**config.mk**
```make
export PLATFORM = asap7
export DESIGN_NAME = iq_decim_avg
export DESIGN_NICKNAME = d
export VERILOG_FILES = /design/src/rtl/iq_decim_avg.sv
export SDC_FILE = /design/constraint.sdc
export NUM_CORES = 1
export LEC_CHECK = 0
export BUFFER_PORTS_ARGS = -buffer_cell BUFx3_ASAP7_75t_R
export CAP_MARGIN = 20
export CORE_UTILIZATION = 38
export CORNER = TC
export DETAILED_ROUTE_END_ITERATION = 10
export GPL_TIMING_DRIVEN = 1
export PLACE_DENSITY = 0.59
export SLEW_MARGIN = 40
export SYNTH_ARGS = -nofsm -noshare
export SYNTH_HDL_FRONTEND = slang
export SYNTH_SLANG_ARGS = --single-unit
export TNS_END_PERCENT = 10
```
**constraint.sdc**
```tcl
# times in ps, capacitances in fF
create_clock -name clk -period 720 [get_ports clk]
set_input_delay 108 -clock clk [delete_from_list [all_inputs] [get_ports clk]]
set_output_delay 108 -clock clk [all_outputs]
set_load 10 [all_outputs]
```
**src/rtl/iq_decim_avg.sv**
```systemverilog
// iq_decim_avg: integrate-and-dump decimator for the 12-bit I/Q RX stream.
// Averages each window of 2^LOG2_DECIM samples per channel and emits one
// round-half-up result per window, with valid/ready on both sides.
module iq_decim_avg #(
    parameter int DATA_WIDTH = 12,
    parameter int LOG2_DECIM = 3
) (
    input  logic                  clk,
    input  logic                  rst,
    input  logic                  flush,
    input  logic                  in_valid,
    input  logic [DATA_WIDTH-1:0] in_data_i,
    input  logic [DATA_WIDTH-1:0] in_data_q,
    output logic                  in_ready,
    output logic                  out_valid,
    output logic [DATA_WIDTH-1:0] out_data_i,
    output logic [DATA_WIDTH-1:0] out_data_q,
    input  logic                  out_ready
);

    localparam int N  = 1 << LOG2_DECIM;
    localparam int AW = DATA_WIDTH + LOG2_DECIM;
    localparam int CW = (LOG2_DECIM == 0) ? 1 : LOG2_DECIM;
    // Half an LSB of the output; N>>1 is 0 for the pass-through case.
    localparam int RND = N >> 1;

    localparam logic [CW-1:0]        CNT_LAST = CW'(N - 1);
    localparam logic signed [AW-1:0] RND_V    = AW'(RND);

    logic                   out_valid_q, out_valid_d;
    logic [DATA_WIDTH-1:0]  out_i_q, out_i_d;
    logic [DATA_WIDTH-1:0]  out_q_q, out_q_d;
    logic signed [AW-1:0]   acc_i_q, acc_i_d;
    logic signed [AW-1:0]   acc_q_q, acc_q_d;
    logic [CW-1:0]          cnt_q, cnt_d;

    logic                   accept;
    logic signed [AW-1:0]   acc_base_i, acc_base_q;
    logic [CW-1:0]          cnt_base;
    logic signed [AW-1:0]   in_ext_i, in_ext_q;
    logic signed [AW-1:0]   sum_i, sum_q;
    logic signed [AW-1:0]   rnd_i, rnd_q;

    // Stall input only when the window about to close has nowhere to go.
    assign in_ready = !rst && !(out_valid_q && !out_ready && (cnt_q == CNT_LAST));
    assign accept   = in_valid && in_ready;

    assign out_valid  = out_valid_q;
    assign out_data_i = out_i_q;
    assign out_data_q = out_q_q;

    // Next-state: flush restarts the window, accepted samples accumulate or dump.
    always_comb begin
        out_valid_d = out_valid_q;
        out_i_d     = out_i_q;
        out_q_d     = out_q_q;

        // Flush takes effect before the sample of the same cycle is added,
        // so that sample becomes the first of the new window.
        acc_base_i = flush ? '0 : acc_i_q;
        acc_base_q = flush ? '0 : acc_q_q;
        cnt_base   = flush ? '0 : cnt_q;

        acc_i_d = acc_base_i;
        acc_q_d = acc_base_q;
        cnt_d   = cnt_base;

        in_ext_i = AW'(signed'(in_data_i));
        in_ext_q = AW'(signed'(in_data_q));
        sum_i    = acc_base_i + in_ext_i;
        sum_q    = acc_base_q + in_ext_q;
        // Cannot overflow AW bits: |N full-scale samples| + N/2 stays in range.
        rnd_i    = sum_i + RND_V;
        rnd_q    = sum_q + RND_V;

        if (out_valid_q && out_ready) begin
            out_valid_d = 1'b0;
        end

        if (accept) begin
            if (cnt_base == CNT_LAST) begin
                out_valid_d = 1'b1;
                out_i_d     = DATA_WIDTH'(rnd_i >>> LOG2_DECIM);
                out_q_d     = DATA_WIDTH'(rnd_q >>> LOG2_DECIM);
                acc_i_d     = '0;
                acc_q_d     = '0;
                cnt_d       = '0;
            end else begin
                acc_i_d = sum_i;
                acc_q_d = sum_q;
                cnt_d   = cnt_base + CW'(1);
            end
        end
    end

    // State registers with synchronous reset; reset also drops a pending output.
    always_ff @(posedge clk) begin
        if (rst) begin
            out_valid_q <= 1'b0;
            out_i_q     <= '0;
            out_q_q     <= '0;
            acc_i_q     <= '0;
            acc_q_q     <= '0;
            cnt_q       <= '0;
        end else begin
            out_valid_q <= out_valid_d;
            out_i_q     <= out_i_d;
            out_q_q     <= out_q_d;
            acc_i_q     <= acc_i_d;
            acc_q_q     <= acc_q_d;
            cnt_q       <= cnt_d;
        end
    end

endmodule

```
==> results_dict.tcl, run 1 <==
set metrics [dict create \
    num_vias 5887 \
    clk_path_buf_depth 2 \
    fp-row-count 53 \
    wl_mm 1.648 \
    num-fill-cells 1036 \
    hold_buffers 0 \
    cp_max_fo 23 \
    syn-num-nets 703 \
    seq_area_sq_um 16.91 \
    multi_input_area_sq_um 55.55 \
    worst_slack_ps 193.4 \
    synth_async_sr_flop_share 0 \
    syn_inst 672 \
    clock.fmax_ghz 1.899 \
    setup_violations 0 \
    ys_types 39 \
    root_buffer "BUFx4" \
    fin_nets 723 \
    cts.clk_slew.worst_paths_ps 21 \
    ctsResizeCount 0 \
    num_io_pins 55 \
    drtIter0Drc 205 \
    synth_top_area_cell "DFFHQNx1" \
    drcViolationCount 0 \
    cp-start-kind "input port" \
    gpl.final_weighted_congestion 0.5542 \
    fin_skew_ps 4.389 \
    hold_path_class "reg -> reg" \
    slew-limit-headroom 0.5656 \
    fin_crit_ps 526.6 \
    syn_area_sq_um 79.84 \
    worstPathRequired_ps 769 \
    avgSynthCellArea_sq_um 0.1188 \
    hold_violations 0 \
    cts_htree_levels 3 \
    cts_setup_buffers 0 \
    power.density_nw_per_um2 2871 \
    worst-slew-pin-transition_ps 139.0 \
    io_buffers 54 \
    die_w_microns 16.50 \
    drt-wirelength-per-cell_microns 2.052 \
    core_sq_um 206.3 \
    yosys.area.top_type_share 0.2118 \
    cp-end-kind "flip-flop" \
    grt_max_degree 34 \
    drive_gt1_frac 0.4046 \
    initial_core_util 0.3870 \
    yosysMostFrequentCell "INVx1" \
    first_pass_iters 4 \
    fin_cells 803 \
    grt_overflow 0 \
    setup_tns_ps 0 \
    dp.cells 785 \
    area_growth_pct 7.798 \
    vias_per_cell 7.331 \
    synth_common_cells "INVx1, DFFHQNx1, AND2x2" \
    cts_tree "done" \
    ys_seq_area_frac 0.2118 \
    die_area_sq_um 272.1 \
    grt_pass1_vias 5365 \
    power_mw 0.2471 \
    min_period_over_period 0.7314 \
    leakagePower_nw 77.72 \
    worstPathArrival_ps 576 \
    grt_pass1_wl_mm 2.633 \
    status "complete, no violations" \
    ys_seq_elements 58 \
    cts_sinks 58 \
    synthTopCellsByArea "DFFHQNx1, XNOR2x2, OAI21x1, AND2x2, OR3x1" \
    path_class "in -> reg" \
    clk_latency_ps 63 \
    pre_cts_slack_ps 125.7 \
    yosysWarningCount 1 \
    drtAntennaViolNets 0 \
    die_height_microns 16.50 \
    dp_hpwl_mm 1.255 \
    rsz0062_at_grt "no" \
    slew_viol_final 0 \
    ir_drop_mv 0.7738 \
    final_core_util 0.4171 \
    diodes 0 \
    grtUsageTotal 0.07542 \
    max-cap-violations 0 \
    numCtsBuffers 9 \
    synthFlopType "DFFHQNx1" \
]
-- worst max-delay path, stage by stage --
cell and delay, ps:
BUFx3 36, OR2x2 36, FAx1 27, OR2x2 31
OA211x2 34, AO21x1 25, AO22x1 35, XOR2x2 35
OR3x1 41, OR5x1 64, OR4x1 45, XOR2x2 34
OA21x2 20
-- stage by stage --
| stage | area, sq um | hold WS, ps |
|---|---|---|
| 4_1_cts | 85.77 | 62.32 |
| 5_1_grt | 86.07 | 64.84 |
| 3_3_place_gp | 83.86 | 62.15 |
| 6_report | 86.07 | 61.75 |
| 2_1_floorplan | 79.84 | 60.14 |
| 3_5_place_dp | 84.17 | 61.71 |
-- flip-flops by register name, indices dropped and copies added (netlist names) --
name,cells
acc_i_q,15
acc_q_q,15
out_data_i,12
out_data_q,12
cnt_q,3
out_valid,1
-- placed cells by master (no fill, tap or decap), types with 2 or more instances in the layout --
cell and count:
INVx3 4, OR3x1 45, OAI21x1 41, AND4x1 2
OA211x2 20, AND2x2 50, AO22x1 5, OR5x1 2
OR2x2 16, XOR2x2 21, NAND3x1 3, DFFHQNx1 58
NOR2x1 31, MAJx2 4, AO211x2 6, NAND2x1 34
XNOR2x2 49, BUFx6f 4, AO221x1 6, AOI22x1 2
OA22x2 4, INVx1 73, AO32x1 13, OA33x2 2
OAI22x1 19, NOR3x1 5, OA21x2 28, AND3x1 14
FAx1 2, AOI211x1 3, BUFx3 58, AO21x1 29
AOI21x1 14, BUFx4 9, OR4x1 13
-- cell type report --
type,instances,share of cell area
inverter,74,0.03778
multi-input combinational,487,0.6454
timing repair buffer,62,0.06573
tap,106,0.03591
clock inverter,4,0.003388
sequential,58,0.1965
clock buffer,12,0.01525
-- path summary, 6_finish.rpt --
check | slack, ps | depth (start not counted) | from | to
max | 193 | 13 | flush | out_data_q[11]$_SDFFE_PP0P_
min | 62 | 2 | out_data_i[10]$_SDFFE_PP0P_ | out_data_i[10]$_SDFFE_PP0P_
max reg2reg | 228 | 12 | acc_q_q[0]$_SDFF_PP0_ | out_data_q[11]$_SDFFE_PP0P_
min reg2reg | 62 | 2 | out_data_i[10]$_SDFFE_PP0P_ | out_data_i[10]$_SDFFE_PP0P_
-- power breakdown --
group	internal, mW	total [mW]	switching, mW
Sequential	0.0979	0.102	0.00397
Clock	0.0342	0.0718	0.0375
Combinational	0.0351	0.0735	0.0383
-- cells by family (layout without fill, tap and decap cells) --
logic type | Yosys count | count (layout) | share of synthesized area
DFF | 58 | 58 | 0.2118
adders and majority gates | 6 | 6 | 0.01169
buffers and inverters | 127 | 152 | 0.09259
AOI/OAI and AO/OA | 195 | 195 | 0.2955
xor gates and xnor gates | 70 | 70 | 0.1406
and+or+nand+nor | 216 | 216 | 0.2478
-- per-layer routing --
| metal | vias to the layer above | routed length (microns) | track usage |
|---|---|---|---|
| M6 | 0 | 0 | 0 |
| M3 | 296 | 733 | 0.1346 |
| M1 | 2339 | - | - |
| M2 | 3222 | 741 | 0.1992 |
| M5 | 0 | 28 | 0.01626 |
| M4 | 30 | 145 | 0.01935 |
| M7 | - | 0 | 0 |
Power figures use the tool's default switching activity.
==> run 2: changes to the inputs <==
==> constraint.sdc (replaced) <==
# times in ps, capacitances in fF
create_clock -name clk -period 440 [get_ports clk]
set_input_delay 66 -clock clk [delete_from_list [all_inputs] [get_ports clk]]
set_output_delay 66 -clock clk [all_outputs]
set_load 10 [all_outputs]
==> results_dict.tcl, run 2 (synthesis gave the netlist of run 1 again) <==
set metrics [dict create \
    top_regs "acc_i_q (15), acc_q_q (15)" \
    clk_path_buf_depth 2 \
    worstPathArrival_ps 511 \
    first_pass_iters 4 \
    setup_violations 6 \
    io_buffers 54 \
    r2r_cells 12 \
    failed_checks "setup timing" \
    worst-slew-pin-transition_ps 171.9 \
    grt_max_degree 33 \
    fin_skew_ps 4.190 \
    grtUsageTotal 0.07965 \
    r2r_end "out_data_q[11]$_SDFFE_PP0P_" \
    worstPathRequired_ps 492 \
    vias_per_cell 6.915 \
    hold_buffers 0 \
    leakagePower_nw 90.41 \
    power.density_nw_per_um2 4482 \
    worst_slack_ps -19.58 \
    initial_core_util 0.3870 \
    max-cap-violations 0 \
    cp-end-kind "flip-flop" \
    final_core_util 0.4574 \
    dp_hpwl_mm 1.359 \
    m4_usage 0.01803 \
    die_height_microns 16.50 \
    area_growth_pct 18.21 \
    fp-row-count 53 \
    grt_pass1_vias 5735 \
    whs_path_depth 3 \
    power_mw 0.4230 \
    r2r_slack_ps -20 \
    grt_overflow 0 \
    slew_viol_final 0 \
    clk_latency_ps 63 \
    root_buffer "BUFx4" \
    fin_crit_ps 459.6 \
    drive_gt1_frac 0.4764 \
    status "finished with violations" \
    cp-start-kind "flip-flop" \
    num_io_pins 55 \
    final_cell_mix "BUFx3, INVx1, DFFHQNx1" \
    die_w_microns 16.50 \
    hold_violations 0 \
    drcViolationCount 0 \
    dp.cells 876 \
    hold_slack_ps 32.59 \
    slew-limit-headroom 0.4628 \
    use_m3 0.1468 \
    r2r_start "acc_q_q[0]$_SDFF_PP0_" \
    crit_start "acc_q_q[0]$_SDFF_PP0_" \
    num_vias 6161 \
    fin_nets 812 \
    die_area_sq_um 272.1 \
    wl_mm 1.732 \
    min_from "out_ready" \
    num-fill-cells 1045 \
    diodes 0 \
    hold_path_class "in -> reg" \
    gpl.final_weighted_congestion 0.5754 \
    drtAntennaViolNets 0 \
    cts_tree "done" \
    cts_sinks 58 \
    drt-wirelength-per-cell_microns 1.944 \
    clock.fmax_ghz 2.176 \
    m2_usage 0.2067 \
    ir_drop_mv 1.422 \
    grt_pass1_wl_mm 2.802 \
    drtIter0Drc 130 \
    rsz0062_at_grt "yes" \
    layout_commonest_cell "BUFx3" \
    top_usage_layer "M2" \
    pre_cts_slack_ps -56.21 \
    min_period_over_period 1.045 \
    cp_max_fo 3 \
    fin_cells 891 \
    core_sq_um 206.3 \
    numCtsBuffers 9 \
    holdPathEnd "out_valid$_SDFF_PP0_" \
    cts_htree_levels 3 \
    path_class "reg -> reg" \
    cts.clk_slew.worst_paths_ps 20 \
]
run 2: metal layers:
metal  share of wire  up-vias  wire [microns]
M7                 0        -               0
M6                 0        0               0
M5             0.018        0              32
M4             0.084       30             146
M3              0.44      274             770
M2              0.45     3341             783
M1                 -     2516               -
run 2: metrics by stage:
stage / cell area (sq um) / setup TNS [ps]
floorplan: 81.14 / -2160
global placement: 92.35 / -541.9
detailed placement: 92.79 / -599.4
CTS: 94.23 / -64.27
global route: 94.38 / -205.2
finish: 94.38 / -77.14
run 2: repair_timing:
action | 4_1_cts | 5_1_grt
pin swaps | 5 | 4
endpoints found under the setup margin | 7 | 14
gates resized for setup | 0 | 3
setup buffers | 0 | 0
run 2: critical path, stage by stage, from the launching register on:
cell      delay [ps]
DFFHQNx1          61
OR3x1             37
FAx1              36
OR2x2             30
OA211x2           26
AO21x1            23
AO22x2            30
OA22x2            26
XOR2x2            28
OR5x1             56
OR4x1             40
XOR2x2            35
OA21x2            20
run 2: power by group:
group	switching, mW	internal [mW]	total (mW)
logic	0.0693	0.0760	0.145
clock network	0.0606	0.0511	0.112
registers	0.00570	0.160	0.166
total	0.136	0.287	0.423
run 2: final cells by class:
cell class,count,area [sq um],area share
Sequential cell,58,16.91,0.1792
Timing Repair Buffer,151,13.71,0.1452
Inverter,74,3.251,0.03445
Clock inverter,2,0.1458,0.001545
Multi-Input combinational cell,487,55.97,0.5931
Tap cell,106,3.091,0.03275
Clock buffer,13,1.298,0.01375
run 2: worst max-delay path by stage:
stage	slack [ps]	cells past startpoint	end
after floorplan	-149	18	out_data_q[11]$_SDFFE_PP0P_
after global placement	-51	14	out_data_q[11]$_SDFFE_PP0P_
after detailed placement	-56	14	out_data_q[11]$_SDFFE_PP0P_
after CTS	-17	12	out_data_q[11]$_SDFFE_PP0P_
after global routing	-32	12	out_data_q[11]$_SDFFE_PP0P_
final	-20	12	out_data_q[11]$_SDFFE_PP0P_
==> run 3: changes to the inputs <==
--- a/config.mk
+++ b/config.mk
@@ -5,13 +5,15 @@
 export SDC_FILE = /design/constraint.sdc
 export NUM_CORES = 1
 export LEC_CHECK = 0
+export ABC_AREA = 1
 export BUFFER_PORTS_ARGS = -buffer_cell BUFx3_ASAP7_75t_R
 export CAP_MARGIN = 20
 export CORE_UTILIZATION = 38
 export CORNER = TC
 export DETAILED_ROUTE_END_ITERATION = 10
 export GPL_TIMING_DRIVEN = 1
-export PLACE_DENSITY = 0.59
+export PLACE_DENSITY_LB_ADDON = 0.12
+export SETUP_SLACK_MARGIN = 20.0
 export SLEW_MARGIN = 40
 export SYNTH_ARGS = -nofsm -noshare
 export SYNTH_HDL_FRONTEND = slang
==> results_dict.tcl, run 3 <==
set metrics [dict create \
    ir_drop_mv 1.836 \
    diodes 0 \
    cp-end-kind "flip-flop" \
    synth_top_area_cell "DFFHQNx1" \
    dp.cells 846 \
    worst-slew-pin-transition_ps 162.3 \
    worstPathRequired_ps 488 \
    core_sq_um 207.9 \
    seq_area_sq_um 16.91 \
    yosysWarningCount 1 \
    cp-start-kind "flip-flop" \
    vias_per_cell 6.355 \
    power_mw 0.4046 \
    grtUsageTotal 0.06963 \
    drive_gt1_frac 0.3029 \
    final_core_util 0.4321 \
    ys_seq_area_frac 0.2099 \
    grt_pass1_wl_mm 2.527 \
    yosysMostFrequentCell "INVx1" \
    status "complete, no violations" \
    slew_viol_final 0 \
    wl_mm 1.536 \
    area_growth_pct 11.47 \
    drt-wirelength-per-cell_microns 1.782 \
    drtAntennaViolNets 0 \
    fp-row-count 53 \
    dp_hpwl_mm 1.297 \
    clock.fmax_ghz 2.573 \
    die_height_microns 16.56 \
    syn_area_sq_um 80.57 \
    fin_crit_ps 388.6 \
    num_io_pins 55 \
    cts_setup_buffers 0 \
    cts_tree "done" \
    hold_path_class "in -> reg" \
    syn-num-nets 718 \
    clk_latency_ps 61 \
    clk_path_buf_depth 2 \
    final_cell_mix "INVx1, NOR2x1, NAND2x1" \
    use_m3 0.1487 \
    fin_skew_ps 4.330 \
    die_area_sq_um 274.3 \
    synth_common_cells "INVx1, NOR2x1, NAND2x1" \
    fin_nets 782 \
    synthTopCellsByArea "DFFHQNx1, NOR2x1, AOI21x1, XOR2x2, NAND2x1" \
    ys_types 34 \
    rsz0062_at_grt "no" \
    root_buffer "BUFx4" \
    hold_violations 0 \
    dpl_cell_area_sq_um 88.12 \
    layout_commonest_cell "INVx1" \
    io_buffers 54 \
    die_w_microns 16.56 \
    m4_usage 0.01294 \
    hold_buffers 0 \
    syn_inst 687 \
    setup_violations 0 \
    ys_seq_elements 58 \
    multi_input_area_sq_um 56.89 \
    grt_pass1_vias 5463 \
    num-fill-cells 1113 \
    cts_htree_levels 3 \
    num_vias 5478 \
    cts.clk_slew.worst_paths_ps 21 \
    first_pass_iters 4 \
    slew-limit-headroom 0.4928 \
    cp_max_fo 4 \
    max-cap-violations 0 \
    min_period_over_period 0.8833 \
    final_area_sq_um 89.81 \
    grt_max_degree 32 \
    top_regs "acc_i_q (15), acc_q_q (15)" \
    yosys.area.top_type_share 0.2099 \
    drtIter0Drc 73 \
    numCtsBuffers 9 \
    gpl.final_weighted_congestion 0.5866 \
    synthFlopType "DFFHQNx1" \
    ctsResizeCount 0 \
    m2_usage 0.1541 \
    path_class "reg -> reg" \
    grt_overflow 0 \
    avgSynthCellArea_sq_um 0.1173 \
    cts_sinks 58 \
    drcViolationCount 0 \
    fin_cells 862 \
    top_usage_layer "M2" \
    initial_core_util 0.3876 \
    synth_async_sr_flop_share 0 \
    power.density_nw_per_um2 4504 \
    leakagePower_nw 78.24 \
    worstPathArrival_ps 437 \
]
## run 3: changes by cell type in the layout (fill, tap and decap cells not counted), sizes merged, moves of 38 or more
cell,previous run,this run
BUF,164,87
NOR2,31,105
AOI21,14,58
NAND2,34,78
OR3,45,7
## run 3: final timing paths
check,from,slack [ps],endpoint,cells after the start
worst max-delay path,acc_q_q[1]$_SDFF_PP0_,51,out_data_q[8]$_SDFFE_PP0P_,12
worst max register to register,acc_q_q[1]$_SDFF_PP0_,51,out_data_q[8]$_SDFFE_PP0P_,12
worst min-delay path,out_ready,34,out_valid$_SDFF_PP0_,3
worst min register to register,out_data_q[7]$_SDFFE_PP0P_,57,out_data_q[7]$_SDFFE_PP0P_,1
## run 3: per-layer routing
metal | wire length, microns | part of all wire
M2 | 644 | 0.42
M3 | 784 | 0.51
M4 | 58 | 0.038
M5 | 49 | 0.032
M6 | 0 | 0
M7 | 0 | 0
## run 3: power breakdown
group | switching (mW) | internal (mW)
Combinational | 0.0702 | 0.0499
Sequential | 0.00233 | 0.160
Clock | 0.0566 | 0.0652
Total | 0.129 | 0.275
## run 3: kinds of logic after synthesis
group / synth area share
adders and majority gates: 0.006696
buffers and inverters: 0.08397
and+or+nand+nor: 0.3290
AOI/OAI and AO/OA: 0.2483
xor gates and xnor gates: 0.1221
DFF: 0.2099
## run 3: metrics by stage
step | hold WS, ps | setup WS [ps] | setup TNS [ps]
finish | 33.91 | 51.36 | 0
floorplan | 50.16 | 29.42 | 0
detailed placement | 56.06 | -13.46 | -32.99
global route | 29.58 | 33.65 | 0
CTS | 32.77 | 47.96 | 0
global placement | 56.93 | -8.346 | -14.60
## run 3: area by class of cell
| type | instances | share of cell area |
|---|---|---|
| clock buffers | 15 | 0.01802 |
| clock inverters | 1 | 0.0008117 |
| repair buffers | 72 | 0.07208 |
| flip-flops and latches | 58 | 0.1883 |
| well taps | 106 | 0.03442 |
| inverters | 107 | 0.05292 |
| multi-input cells | 503 | 0.6334 |
## run 3: critical path, cell delays in order (launching register included)
cell,delay (ps)
DFFHQNx1,74
NOR2x2,19
INVx1,16
FAx1,46
INVx1,28
XOR2x2,44
AOI21x1,17
NAND2x2,21
NOR3x2,21
NAND2x2,25
NOR2x2,19
XOR2x1,29
AOI21x1,13
